--- config.mk ---
export PLATFORM = ihp-sg13g2
export DESIGN_NAME = bus_arbiter_flat
export DESIGN_NICKNAME = d
export VERILOG_FILES = /design/src/rtl/bus_arbiter_if.sv /design/src/rtl/bus_arbiter.sv /design/src/flat_wrapper.sv
export SDC_FILE = /design/constraint.sdc
export NUM_CORES = 1
export LEC_CHECK = 0
export ABC_AREA = 1
export ABC_CLOCK_PERIOD_IN_PS = 1000
export BUFFER_PORTS_ARGS = -buffer_cell sg13g2_buf_4
export CAP_MARGIN = 20
export CORE_ASPECT_RATIO = 0.6
export CORE_UTILIZATION = 36
export DETAILED_ROUTE_END_ITERATION = 8
export PLACE_DENSITY = 0.83
export SYNTH_ARGS = -nofsm -noshare
export SYNTH_HDL_FRONTEND = slang
export SYNTH_SLANG_ARGS = --single-unit
--- constraint.sdc ---
create_clock -name clock -period 1 [get_ports clock]
set_input_delay 0.15 -clock clock [delete_from_list [all_inputs] [get_ports clock]]
set_output_delay 0.15 -clock clock [all_outputs]
set_load 0.005 [all_outputs]
--- src/rtl/bus_arbiter_if.sv ---
// Memory-style bus used by both requesters and the shared memory port.
// The master modport drives the command; the slave modport answers it.
interface bus_arbiter_if #(
    parameter int unsigned ADDR_WIDTH = 32,
    parameter int unsigned DATA_WIDTH = 32
);
    logic [ADDR_WIDTH-1:0] addr;
    logic [DATA_WIDTH-1:0] wdata;
    logic                  read;
    logic                  write;
    logic [DATA_WIDTH-1:0] rdata;
    logic                  ready;
    logic                  err;

    modport master (
        output addr, wdata, read, write,
        input  rdata, ready, err
    );

    modport slave (
        input  addr, wdata, read, write,
        output rdata, ready, err
    );
endinterface

--- src/rtl/bus_arbiter.sv ---
// Two-master round-robin arbiter for a single data-memory bus.
// Optional response timeout is enabled by defining ARB_TIMEOUT_EN.
module bus_arbiter #(
    parameter int unsigned ADDR_WIDTH     = 32,
    parameter int unsigned DATA_WIDTH     = 32,
    parameter int unsigned TIMEOUT_CYCLES = 16
) (
    input  logic                 clock,
    input  logic                 reset,
    bus_arbiter_if.slave         m0,
    bus_arbiter_if.slave         m1,
    bus_arbiter_if.master        mem,
    output logic [1:0]           grant
);
    typedef enum logic {StIdle, StBusy} state_e;

    state_e state_q, state_d;
    logic   owner_q, owner_d;
    logic   last_q, last_d;

    logic                  req0, req1;
    logic [ADDR_WIDTH-1:0] sel_addr;
    logic [DATA_WIDTH-1:0] sel_wdata;
    logic                  sel_read, sel_write, sel_req;
    logic                  busy, fwd, done, abort, timeout, rsp;
    logic [DATA_WIDTH-1:0] rsp_rdata;

    assign req0 = m0.read | m0.write;
    assign req1 = m1.read | m1.write;

    assign sel_addr  = owner_q ? m1.addr  : m0.addr;
    assign sel_wdata = owner_q ? m1.wdata : m0.wdata;
    assign sel_read  = owner_q ? m1.read  : m0.read;
    assign sel_write = owner_q ? m1.write : m0.write;
    assign sel_req   = sel_read | sel_write;

    // Reset masks the bus in its own cycle so a mid-transfer reset never completes.
    assign busy  = (state_q == StBusy) && !reset;
    assign fwd   = busy && sel_req;
    assign done  = busy && mem.ready;
    assign abort = busy && !mem.ready && !sel_req;
    assign rsp   = done || timeout;

`ifdef ARB_TIMEOUT_EN
    localparam int unsigned CntW = ($clog2(TIMEOUT_CYCLES) > 5) ? $clog2(TIMEOUT_CYCLES) : 5;

    logic [CntW-1:0] wait_cnt_q, wait_cnt_d;

    assign timeout = busy && !mem.ready && sel_req &&
                     (wait_cnt_q == CntW'(TIMEOUT_CYCLES - 1));

    always_comb begin
        wait_cnt_d = wait_cnt_q;
        if (state_q == StIdle) begin
            wait_cnt_d = '0;
        end else if (!mem.ready) begin
            wait_cnt_d = wait_cnt_q + 1'b1;
        end
    end

    always_ff @(posedge clock) begin
        if (reset) begin
            wait_cnt_q <= '0;
        end else begin
            wait_cnt_q <= wait_cnt_d;
        end
    end
`else
    logic [31:0] unused_timeout_cycles;
    assign unused_timeout_cycles = 32'(TIMEOUT_CYCLES);
    assign timeout = 1'b0;
`endif

    logic unused_mem_err;
    assign unused_mem_err = mem.err;

    // Write wins when a master raises both strobes.
    assign mem.addr  = fwd ? sel_addr  : '0;
    assign mem.wdata = fwd ? sel_wdata : '0;
    assign mem.write = fwd && sel_write;
    assign mem.read  = fwd && sel_read && !sel_write;

    assign rsp_rdata = done ? mem.rdata : '0;

    assign m0.ready = rsp && !owner_q;
    assign m0.err   = timeout && !owner_q;
    assign m0.rdata = !owner_q ? rsp_rdata : '0;
    assign m1.ready = rsp && owner_q;
    assign m1.err   = timeout && owner_q;
    assign m1.rdata = owner_q ? rsp_rdata : '0;

    assign grant = {(state_q == StBusy) && owner_q, (state_q == StBusy) && !owner_q};

    always_comb begin
        state_d = state_q;
        owner_d = owner_q;
        last_d  = last_q;
        unique case (state_q)
            StIdle: begin
                if (req0 || req1) begin
                    state_d = StBusy;
                    owner_d = (req0 && req1) ? !last_q : req1;
                end
            end
            StBusy: begin
                if (rsp) begin
                    last_d  = owner_q;
                    state_d = StIdle;
                end else if (abort) begin
                    state_d = StIdle;
                end
            end
            default: state_d = StIdle;
        endcase
    end

    always_ff @(posedge clock) begin
        if (reset) begin
            state_q <= StIdle;
            owner_q <= 1'b0;
            last_q  <= 1'b1;
        end else begin
            state_q <= state_d;
            owner_q <= owner_d;
            last_q  <= last_d;
        end
    end
endmodule

--- src/flat_wrapper.sv ---
// flat-port wrapper written by rule: the top's interface ports become plain ports
module bus_arbiter_flat 
#(
    parameter int unsigned ADDR_WIDTH     = 32,
    parameter int unsigned DATA_WIDTH     = 32,
    parameter int unsigned TIMEOUT_CYCLES = 16
)
  (clock, reset, grant, m0_addr, m0_wdata, m0_read, m0_write, m0_rdata, m0_ready, m0_err, m1_addr, m1_wdata, m1_read, m1_write, m1_rdata, m1_ready, m1_err, mem_addr, mem_wdata, mem_read, mem_write, mem_rdata, mem_ready, mem_err);
  bus_arbiter_if #(.ADDR_WIDTH(ADDR_WIDTH), .DATA_WIDTH(DATA_WIDTH)) m0_i ();
  bus_arbiter_if #(.ADDR_WIDTH(ADDR_WIDTH), .DATA_WIDTH(DATA_WIDTH)) m1_i ();
  bus_arbiter_if #(.ADDR_WIDTH(ADDR_WIDTH), .DATA_WIDTH(DATA_WIDTH)) mem_i ();
  input  logic clock;
  input  logic reset;
  output logic [1:0] grant;
  input wire logic [$bits(m0_i.addr)-1:0] m0_addr;
  input wire logic [$bits(m0_i.wdata)-1:0] m0_wdata;
  input wire logic [$bits(m0_i.read)-1:0] m0_read;
  input wire logic [$bits(m0_i.write)-1:0] m0_write;
  output wire logic [$bits(m0_i.rdata)-1:0] m0_rdata;
  output wire logic [$bits(m0_i.ready)-1:0] m0_ready;
  output wire logic [$bits(m0_i.err)-1:0] m0_err;
  input wire logic [$bits(m1_i.addr)-1:0] m1_addr;
  input wire logic [$bits(m1_i.wdata)-1:0] m1_wdata;
  input wire logic [$bits(m1_i.read)-1:0] m1_read;
  input wire logic [$bits(m1_i.write)-1:0] m1_write;
  output wire logic [$bits(m1_i.rdata)-1:0] m1_rdata;
  output wire logic [$bits(m1_i.ready)-1:0] m1_ready;
  output wire logic [$bits(m1_i.err)-1:0] m1_err;
  output wire logic [$bits(mem_i.addr)-1:0] mem_addr;
  output wire logic [$bits(mem_i.wdata)-1:0] mem_wdata;
  output wire logic [$bits(mem_i.read)-1:0] mem_read;
  output wire logic [$bits(mem_i.write)-1:0] mem_write;
  input wire logic [$bits(mem_i.rdata)-1:0] mem_rdata;
  input wire logic [$bits(mem_i.ready)-1:0] mem_ready;
  input wire logic [$bits(mem_i.err)-1:0] mem_err;
  assign m0_i.addr = m0_addr;
  assign m0_i.wdata = m0_wdata;
  assign m0_i.read = m0_read;
  assign m0_i.write = m0_write;
  assign m0_rdata = m0_i.rdata;
  assign m0_ready = m0_i.ready;
  assign m0_err = m0_i.err;
  assign m1_i.addr = m1_addr;
  assign m1_i.wdata = m1_wdata;
  assign m1_i.read = m1_read;
  assign m1_i.write = m1_write;
  assign m1_rdata = m1_i.rdata;
  assign m1_ready = m1_i.ready;
  assign m1_err = m1_i.err;
  assign mem_addr = mem_i.addr;
  assign mem_wdata = mem_i.wdata;
  assign mem_read = mem_i.read;
  assign mem_write = mem_i.write;
  assign mem_i.rdata = mem_rdata;
  assign mem_i.ready = mem_ready;
  assign mem_i.err = mem_err;
  bus_arbiter #(.ADDR_WIDTH(ADDR_WIDTH), .DATA_WIDTH(DATA_WIDTH), .TIMEOUT_CYCLES(TIMEOUT_CYCLES)) u_core (.clock(clock), .reset(reset), .m0(m0_i), .m1(m1_i), .mem(mem_i), .grant(grant));
endmodule
==> results.tsv, run 1 <==
metric	value	unit
status	aborted with a tool error	
stop_stage	5_1_grt	
error	[ERROR DPL-0038] Utilization greater than 100%, impossible to legalize	
postSynthCellCount	372	
synth.avg_cell_area	9.75	µm²
synth_comb_area_leader	simple AND/OR/NAND/NOR gates	
numCtsBuffers	3	
synth.cell_area	3630	µm²
cts_buffer_depth	2	
yosys_warnings	1	
clkSinkCount	3	
synthXorXnorAreaFrac	0	
synth_compound_area_frac	0.170	
ys_ff_latch	3	
initial_core_util	0.371	
place_area	8290	µm²
htreeDepth	1	
worst-ep-kind	primary output	
rows	20	
synth-simple-area-share	0.564	
synth.distinct_cells	21	
dp_cells	718	
die_w	165	µm
dp_hpwl	18000	µm
muxShareOfSynthArea	0	
io_buffers	300	
grt_max_degree	9	
gp_congestion	0.671	
pin_count	304	
root_buffer	buf_4	
crit_endpoint	m1_rdata[14]	
seq_area_frac_synth	0.0405	
fp.dieH	113	µm
-- logic make-up after synthesis --
logic type / Yosys count
buffers and inverters: 82
and+or+nand+nor: 217
other: 2
AOI/OAI and AO/OA: 68
DFF: 3
-- stage by stage --
stage	setup TNS, ns	worst slack [ns]	hold slack (ns)
floorplan	0	0.167	0.203
global placement	-1.50	-0.0506	0.295
detailed placement	-5.38	-0.115	0.296
CTS	-17.98	-0.169	0.131
-- cell usage after synthesis --
cell type  instances  area share
a21oi_1           67        0.17
buf_1              7       0.014
buf_2             10       0.025
buf_4              9       0.036
buf_8             11       0.072
dfrbpq_1           3       0.041
inv_1             40       0.060
inv_2              2      0.0040
inv_4              2      0.0060
inv_8              1      0.0050
nand2_1           11       0.022
nand2_2            4       0.012
nand3_1            2      0.0050
nor2_1            30       0.060
nor2_2            42        0.13
nor2b_1           64        0.16
nor3_1            55        0.14
nor3_2             9       0.041
o21ai_1            1      0.0025
tiehi              1      0.0020
tielo              1      0.0020
-- repair_timing --
item / in CTS
pin swaps: 11
setup buffers: 11
resized for setup: 136
hold buffers: 0
setup endpoints to repair: 131
==> run 2, diff against run 1 <==
--- a/config.mk
+++ b/config.mk
@@ -9,10 +9,9 @@
 export ABC_CLOCK_PERIOD_IN_PS = 1000
 export BUFFER_PORTS_ARGS = -buffer_cell sg13g2_buf_4
 export CAP_MARGIN = 20
-export CORE_ASPECT_RATIO = 0.6
-export CORE_UTILIZATION = 36
+export CORE_UTILIZATION = 25
 export DETAILED_ROUTE_END_ITERATION = 8
-export PLACE_DENSITY = 0.83
+export PLACE_DENSITY_LB_ADDON = 0.15
 export SYNTH_ARGS = -nofsm -noshare
 export SYNTH_HDL_FRONTEND = slang
 export SYNTH_SLANG_ARGS = --single-unit
==> run 2 against run 1 <==
  * The flow now finishes, with violations (negative setup slack)
  * Synthesized cell count stayed put
  * Area after synthesis stayed put
==> results.tsv, run 2 <==
metric	value	unit	change
clkSinkCount	3		unchanged
setup_viol	131		
maxCapViolCount	0		
fillers	641		
grt_max_degree	9		
finalPower	1.83	mW	
antenna_found_initial	0		
synthTopCellsByCount	a21oi_1 (67), nor2b_1 (64), nor3_1 (55)		
crit_path_top_delay_cell	dfrbpq_2		
numCtsBuffers	3		unchanged
wirelength	20000	µm	
drv_fanout	0		
pin_count	304		unchanged
worst_clock_skew	0.00312	ns	
grt_usage	0.104		
p_leak	391	nW	
io_buffers	300		unchanged
vdd.ir_drop.worst	0.00476	V	
status	finished with violations		
tapCellCount	0		
grt_overflow	0		
dr.first_iter.drc_count	155		
hold_viol	0		
max_stage_delay	0.23	ns	
fp.dieH	155	µm	+38%
drc	0		
layout.nets	923		
final_cell_mix	buf_4 (305), nor2_2 (64), nor3_2 (62), a21oi_1 (61), nor2b_1 (54)		
yosys_warnings	1		unchanged
via_per_inst	4.72		
yosysMostFrequentCell	a21oi_1		
worstSetupEndpointType	output port		
synth_area_leaders	a21oi_1 (17%), nor2b_1 (16%), nor3_1 (14%)		
mostFrequentLayoutCell	buf_4		
layout_setup_ws	-0.191	ns	
cp-start-kind	flop		
synth.distinct_cells	21		unchanged
gp_congestion	0.647		-3.6%
path_common_cell	nand2_2		
path_clk_slew	0.03	ns	
synth.cell_area	3630	µm²	unchanged
wl_per_cell	26.5	µm	
critPathTopFamily	buffers and inverters		
ant_nets	0		
relSlewSlack	0.947		
holdWs	0.212	ns	
drtPass1Iterations	4		
reg_top3	u_core.last_q (1), u_core.owner_q (1), u_core.state_q (1)		
antenna_cells	0		
regArea	151	µm²	
synth_flop_cell	dfrbpq_1		
initial_core_util	0.258		-0.114
powerDensity	181	nW/µm²	
dp_cells	718		unchanged
root_buffer	buf_4		
seq_area_frac_synth	0.0405		unchanged
min_path_type	in2reg		
cts_buffer_depth	2		unchanged
critPathArrivalTime	1.04	ns	
postCtsHoldBufs	0		unchanged
path_class	reg2out		
path_buf_inv	5		
rsz0062_at_grt	true		
crit_chain	inv_4, nand2_2, nand2_2, nand2_2, inv_8, buf_16, buf_16, nor3_2, buf_4		
fin_cells	754		
finalCritPeriodShare	1.19		
postSynthCellCount	372		unchanged
area_growth	179	%	
tightestPinTransition	0.132	ns	
core_area	14100	µm²	
violations	negative setup slack		
die_w	155	µm	-5.5%
vias	3559		
synth.avg_cell_area	9.75	µm²	unchanged
tritoncts	done		
die_area	24200	µm²	
fmax	839	MHz	
grt_pass1_vias	3688		
final_layout_size_suffix_gt1_frac	0.702		
dp_hpwl	16700	µm	-6.9%
htreeDepth	1		unchanged
slew_viol_final	0		
grt_pass1_wl	28400	µm	
required	0.85	ns	
rows	31		+55%
yosys.area.top_type_share	0.168		unchanged
worstPathMaxFanout	8		
multi_input_area	3210	µm²	
finalWorstPathRequiredPeriod	1.19	ns	
ys_ff_latch	3		unchanged
yosysTopAreaCell	a21oi_1		
clk_latency	0.15	ns	
run 2: cell counts after synthesis:
Identical to the previous run, type by type.
run 2: power by group:
part           total (mW)  switching [mW]  internal [mW]
combinational        1.50           0.558          0.939
clock               0.155          0.0427          0.112
sequential          0.175         0.00565          0.169
run 2: path summary, 6_finish.rpt:
path	from	to	slack [ns]	depth (start not counted)
max	u_core.owner_q$_SDFFE_PP0P_	mem_wdata[26]	-0.19	9
min	reset	u_core.owner_q$_SDFFE_PP0P_	0.21	3
max reg2reg	u_core.state_q$_SDFF_PP0_	u_core.last_q$_SDFFE_PP1P_	-0.05	11
min reg2reg	u_core.last_q$_SDFFE_PP1P_	u_core.last_q$_SDFFE_PP1P_	0.32	2
run 2: routing by layer:
metal   wire (µm)  vias to the layer above  GRT usage
Metal2      11000                     1569      0.267
Metal3       8630                       45      0.159
Metal1          -                     1943          -
Metal4        347                        2    0.00397
Metal5          2                        -          0
run 2: timing repair:
item,CTS,global route
resized for setup,120,51
setup endpoints to repair,131,135
pin swaps,23,22
setup buffers,24,38
run 2: area by class of cell:
type                    instances  area share
repair buffers                412       0.632
multi-input cells             285       0.317
inverters                      45      0.0276
flip-flops and latches          3      0.0149
clock buffers                   3     0.00430
tie cells                       5     0.00359
clock inverters                 1    0.000538
run 2: worst register-to-register path: stages (launching register included):
cell,delay (ns)
dfrbpq_2,0.19
inv_4,0.03
nor2_2,0.12
nand2_2,0.09
buf_1,0.08
buf_1,0.06
buf_1,0.06
buf_1,0.07
buf_2,0.08
buf_8,0.07
nand2_2,0.02
nand3_1,0.06
run 2: through the flow:
step	instance area [µm²]	util	setup TNS, ns	setup WS [ns]
floorplan	3650	-	0	0.167
global placement	8550	0.608	-0.244	-0.0221
detailed placement	8550	0.608	-1.14	-0.0536
CTS	9640	0.686	-16.17	-0.151
global route	10100	0.719	-27.07	-0.251
finish	10100	0.719	-18.44	-0.191
run 2: cells by family (layout without fill, tap and decap cells):
group                  count (synthesis)  after routing  synth area share
and+or+nand+nor                      217            217             0.564
buffers and inverters                 82            461             0.222
AOI/OAI and AO/OA                     68             68             0.170
DFF                                    3              3            0.0405
other                                  2              5           0.00400
Power figures use the tool's default switching activity.
==> run 3, diff against run 2 <==
--- a/config.mk
+++ b/config.mk
@@ -6,7 +6,7 @@
 export NUM_CORES = 1
 export LEC_CHECK = 0
 export ABC_AREA = 1
-export ABC_CLOCK_PERIOD_IN_PS = 1000
+export ABC_CLOCK_PERIOD_IN_PS = 1120
 export BUFFER_PORTS_ARGS = -buffer_cell sg13g2_buf_4
 export CAP_MARGIN = 20
 export CORE_UTILIZATION = 25
==> constraint.sdc (replaced) <==
create_clock -name clock -period 1.12 [get_ports clock]
set_input_delay 0.168 -clock clock [delete_from_list [all_inputs] [get_ports clock]]
set_output_delay 0.168 -clock clock [all_outputs]
set_load 0.005 [all_outputs]
==> run 3 against run 2 <==
  * The flow still finishes with violations (negative setup slack)
  * Final cell count shrank 2.0%
  * First-iteration DRC count up 16%
  * Total power fell by 5.4%
  * Sequential share of layout area about the same
  * Clock-buffer cell count unchanged
  * Critical path type unchanged
  * Critical endpoint is now mem_addr[29]
  * Largest power group unchanged
==> results.tsv, run 3 (synthesized netlist as in run 2, its figures left out) <==
metric	value	unit	change
antenna_cells	0		unchanged
fin_cells	739		-2.0%
slew_viol_final	0		unchanged
multi_input_area	3250	µm²	+1.3%
drc	0		unchanged
rows	31		unchanged
hold_viol	0		unchanged
drv_fanout	0		unchanged
grt_overflow	0		unchanged
die_w	155	µm	unchanged
routed-wl-metal3	8850	µm	+2.5%
cp-start-kind	flop		
grt_max_degree	9		unchanged
p_leak	383	nW	-2.0%
reg_top3	u_core.last_q (1), u_core.owner_q (1), u_core.state_q (1)		
critPathArrivalTime	1.04	ns	about the same
powerDensity	166	nW/µm²	-8.1%
fillers	621		-3.1%
tapCellCount	0		unchanged
finalWorstPathRequiredPeriod	1.21	ns	
postCtsHoldBufs	0		unchanged
fmax	829	MHz	
core_area	14100	µm²	unchanged
clkSinkCount	3		unchanged
switchingPower	565	µW	-6.7%
r2r_start	u_core.owner_q$_SDFFE_PP0P_		
place_area	8280	µm²	-3.2%
r2r-end	u_core.owner_q$_SDFFE_PP0P_		
initial_core_util	0.258		unchanged
ant_nets	0		unchanged
metal4_length	534	µm	+54%
worstPathMaxFanout	6		-2
holdWs	0.151	ns	-0.0612 ns
grt_pass1_wl	28200	µm	-0.43%
hold_depth	2		-1
wirelength	20800	µm	+4.0%
tritoncts	done		
tns	-5.38	ns	+13.06 ns
gp_congestion	0.652		+0.77%
pwr-share-clk	0.082		-0.003
htreeDepth	1		unchanged
dr.first_iter.drc_count	180		+16%
worst_clock_skew	0.00151	ns	-0.00162 ns
comb_power_share	0.828		+0.008
io_buffers	300		unchanged
setup_viol	127		-3.1%
worstSetupEndpointType	output port		
rsz0062_at_grt	true		
finalPower	1.73	mW	-5.4%
relSlewSlack	0.956		+0.00896
required	0.95	ns	+0.10 ns
finalCritPeriodShare	1.08		
cp-startpoint	u_core.owner_q$_SDFFE_PP0P_		
fin_area	10400	µm²	+3.0%
root_buffer	buf_4		
grt_usage	0.105		+0.000497
dp_cells	716		-0.28%
reg2reg_slack	0.26	ns	+0.31 ns
tightestPinTransition	0.110	ns	-0.0225 ns
pin_count	304		unchanged
mostFrequentLayoutCell	buf_4		
status	finished with violations		
path_class	reg2out		
regArea	151	µm²	unchanged
utilization	0.741		+0.0217
final_cell_mix	buf_4 (300), nor2_2 (66), nor3_2 (64), a21oi_1 (58), nor2b_1 (51)		
crit_end	mem_addr[29]		
vdd.ir_drop.worst	0.00225	V	-53%
numCtsBuffers	3		unchanged
swShare	0.327		-0.00473
path_clk_slew	0.03	ns	about the same
drt-metal2-wl	11400	µm	+3.6%
dp_hpwl	17000	µm	+1.4%
cts_buffer_depth	2		unchanged
drtPass1Iterations	4		unchanged
area_growth	187	%	
layout.nets	908		-1.6%
post-place-ws	-0.105	ns	-0.0517 ns
violations	negative setup slack		
grt_pass1_vias	3647		-1.1%
reg2regPathDepth	7		-4
layout_setup_ws	-0.0870	ns	+0.104 ns
wl_per_cell	28.1	µm	+6.1%
antenna_found_initial	0		unchanged
fp.dieH	155	µm	unchanged
clk_latency	0.16	ns	about the same
final_layout_size_suffix_gt1_frac	0.735		+0.0332
top_layer	Metal4		
p_seq_frac	0.090		-0.006
vias	3556		-0.084%
die_area	24200	µm²	unchanged
maxCapViolCount	0		unchanged
min_path_type	in2reg		
p_int	1.16	mW	-4.7%
via_per_inst	4.81		+1.9%
## run 3: cell count changes in the layout (fill, tap and decap cells not counted), sizes merged
| cell | change |
|---|---|
| buf | -15 |
## run 3: what timing repair did
| item | 4_1_cts | 5_1_grt |
|---|---|---|
| pin swaps | 29 | 16 |
| setup buffers | 18 | 6 |
| setup endpoints to repair | 131 | 133 |
| resized for setup | 181 | 58 |
## run 3: critical path, cell delays in order, from the launching register on
cell	delay, ns
dfrbpq_2	0.22
inv_2	0.05
nand2_2	0.03
nand2_2	0.05
nand2_2	0.07
inv_8	0.07
buf_16	0.09
buf_16	0.07
nor3_2	0.10
buf_4	0.12
## run 3: worst min path at each step
stage / start / to / slack, ns
2_1_floorplan: reset / u_core.owner_q$_SDFFE_PP0P_ / 0.22
3_3_place_gp: u_core.last_q$_SDFFE_PP1P_ / u_core.last_q$_SDFFE_PP1P_ / 0.31
3_5_place_dp: u_core.last_q$_SDFFE_PP1P_ / u_core.last_q$_SDFFE_PP1P_ / 0.31
4_1_cts: reset / u_core.owner_q$_SDFFE_PP0P_ / 0.15
5_1_grt: reset / u_core.owner_q$_SDFFE_PP0P_ / 0.15
6_report: reset / u_core.owner_q$_SDFFE_PP0P_ / 0.15
## run 3: layer usage
metal	track usage	vias up
Metal3	0.160	63
Metal4	0	0
Metal5	0	-
Metal2	0.272	1578
Metal1	-	1915
## run 3: area by class of cell
| class | count | area share |
|---|---|---|
| repair buffers | 397 | 0.638 |
| multi-input cells | 285 | 0.312 |
| flip-flops and latches | 3 | 0.0145 |
| tie cells | 5 | 0.00348 |
| clock inverters | 1 | 0.000522 |
| inverters | 45 | 0.0272 |
| clock buffers | 3 | 0.00418 |
## run 3: power groups by stage
stage	logic, mW	registers (mW)	clock network (mW)
after CTS	1.30	0.156	0.144
after global routing	1.52	0.156	0.150
after global placement	0.970	0.155	0
after floorplan	0.405	0.154	0
after detailed placement	0.994	0.156	0
final	1.43	0.156	0.141
==> run 4, diff against run 3 <==
==> constraint.sdc (replaced) <==
create_clock -name clock -period 1.12 [get_ports clock]
set_input_delay 0.056 -clock clock [delete_from_list [all_inputs] [get_ports clock]]
set_output_delay 0.056 -clock clock [all_outputs]
set_load 0.005 [all_outputs]
==> run 4 against run 3 <==
  * The flow now finishes without violations
  * Sequential power about the same
  * Final cell count decreased by 1.6%
  * Clock-buffer cell count unchanged
  * Core utilization decreased by 8.2 points
  * Setup slack improved by 0.096 ns
  * Die area unchanged
  * Sequential share of layout area increased by 0.18 points
  * Register-to-register slack got worse by 0.21 ns
  * Largest cell class unchanged
==> results.tsv, run 4 (synthesized netlist as in run 2, its figures left out) <==
metric	value	unit	change
drtPass1Iterations	4		unchanged
pin_count	304		unchanged
layout.nets	896		-1.3%
vdd.ir_drop.worst	0.00388	V	+72%
p_int	974	µW	-16%
clkSinkCount	3		unchanged
grt_max_degree	9		unchanged
min_path_type	in2reg		
post-place-ws	-0.0505	ns	+0.0548 ns
ant_nets	0		unchanged
die_w	155	µm	unchanged
reg_top3	u_core.last_q (1), u_core.owner_q (1), u_core.state_q (1)		
required	1.06	ns	+0.11 ns
rsz0062_at_grt	true		
antenna_cells	0		unchanged
drc	0		unchanged
place_area	8080	µm²	-2.3%
fin_cells	727		-1.6%
holdWs	0.0415	ns	-0.109 ns
gp_congestion	0.666		+2.2%
grt_usage	0.100		-0.00435
hold_viol	0		unchanged
worst_clock_skew	0.000214	ns	-0.00129 ns
rows	31		unchanged
htreeDepth	1		unchanged
swShare	0.335		+0.00822
wl_per_cell	26.7	µm	-4.9%
p_seq_frac	0.107		+0.017
status	finished, final reports clean		
numCtsBuffers	3		unchanged
grt_pass1_wl	27100	µm	-4.1%
finalCritPeriodShare	0.991		-0.0862
reg2reg_slack	0.05	ns	-0.21 ns
tritoncts	done		
dp_cells	696		-2.8%
relSlewSlack	0.945		-0.0114
tightestPinTransition	0.139	ns	+0.0287 ns
tapCellCount	0		unchanged
worstPathMaxFanout	8		+2
via_per_inst	4.76		-1.2%
fin_area	9260	µm²	-11%
grt_pass1_vias	3521		-3.5%
wirelength	19400	µm	-6.4%
p_leak	414	nW	+7.9%
antenna_found_initial	0		unchanged
layout_setup_ws	0.00953	ns	+0.0965 ns
clk_latency	0.15	ns	about the same
cts_buffer_depth	2		unchanged
io_buffers	300		unchanged
die_area	24200	µm²	unchanged
cp-start-kind	flop		
core_area	14100	µm²	unchanged
setup_viol	0		-100%
pwr-share-clk	0.095		+0.013
maxCapViolCount	0		unchanged
vias	3457		-2.8%
fmax	901	MHz	+8.7%
final_layout_size_suffix_gt1_frac	0.657		-0.0773
powerDensity	158	nW/µm²	-4.6%
area_growth	156	%	
grt_overflow	0		unchanged
final_cell_mix	buf_4 (315), a21oi_1 (56), nor2b_1 (53), nor3_2 (46), nor2_2 (43)		
switchingPower	492	µW	-13%
utilization	0.659		-0.0822
fillers	749		+21%
path_class	reg2out		
initial_core_util	0.258		unchanged
tns	0	ns	+5.38 ns
drv_fanout	0		unchanged
worstSetupEndpointType	output port		
finalPower	1.47	mW	-15%
slew_viol_final	0		unchanged
root_buffer	buf_4		
critPathArrivalTime	1.05	ns	about the same
finalWorstPathRequiredPeriod	1.11	ns	-0.0965 ns
comb_power_share	0.798		-0.030
mostFrequentLayoutCell	buf_4		
dp_hpwl	16900	µm	-0.59%
fp.dieH	155	µm	unchanged
dr.first_iter.drc_count	119		-34%
path_clk_slew	0.03	ns	about the same
-- run 4: changes by cell type in the layout (fill, tap and decap cells not counted), moves of 3 or more --
cell    delta
nor2_1    +23
nor2_2    -23
buf_16    -18
nor3_1    +18
nor3_2    -18
buf_8     -16
buf_4     +15
buf_1     +10
buf_2      -3
-- run 4: worst paths after layout --
path | from | end | cells past startpoint
worst min-delay path | reset | u_core.owner_q$_SDFFE_PP0P_ | 2
worst max register to register | u_core.owner_q$_SDFFE_PP0P_ | u_core.last_q$_SDFFE_PP1P_ | 9
worst min register to register | u_core.last_q$_SDFFE_PP1P_ | u_core.last_q$_SDFFE_PP1P_ | 2
worst max-delay path | u_core.state_q$_SDFF_PP0_ | m0_rdata[9] | 10
-- run 4: repair_timing --
item / 4_1_cts / 5_1_grt
hold buffers: 0 / 0
endpoints found under the setup margin: 101 / 121
gates resized for setup: 48 / 87
pin swaps: 7 / 18
setup buffers: 22 / 7
hold endpoints to repair: 0 / 0
-- run 4: worst max-delay path, stage by stage (launching register included) --
cell and delay, ns:
dfrbpq_2 0.19, inv_4 0.03, nor2_2 0.06, buf_2 0.09
nand2_2 0.05, nor2_2 0.08, inv_4 0.06, buf_16 0.09
buf_16 0.08, nor2_2 0.07, buf_8 0.09
-- run 4: power by group through the flow --
stage | Combinational, mW | Clock [mW] | Sequential [mW]
finish | 1.17 | 0.139 | 0.157
global route | 1.26 | 0.149 | 0.158
CTS | 1.03 | 0.139 | 0.156
detailed placement | 0.960 | 0 | 0.156
global placement | 0.935 | 0 | 0.156
floorplan | 0.405 | 0 | 0.154
-- run 4: area by class of cell --
cell class / count / area [µm²] / area share
Timing Repair Buffer: 385 / 5720 / 0.618
Multi-Input combinational cell: 285 / 3030 / 0.327
Inverter: 45 / 276 / 0.0298
Sequential cell: 3 / 151 / 0.0163
Clock buffer: 3 / 43.5 / 0.00470
Tie cell: 5 / 36.3 / 0.00392
Clock inverter: 1 / 5.44 / 0.000588
-- run 4: layer usage --
metal / wire length [µm] / global-route usage
Metal3: 8480 / 0.157
Metal5: 0 / 0
Metal4: 339 / 0.00151
Metal2: 10600 / 0.254
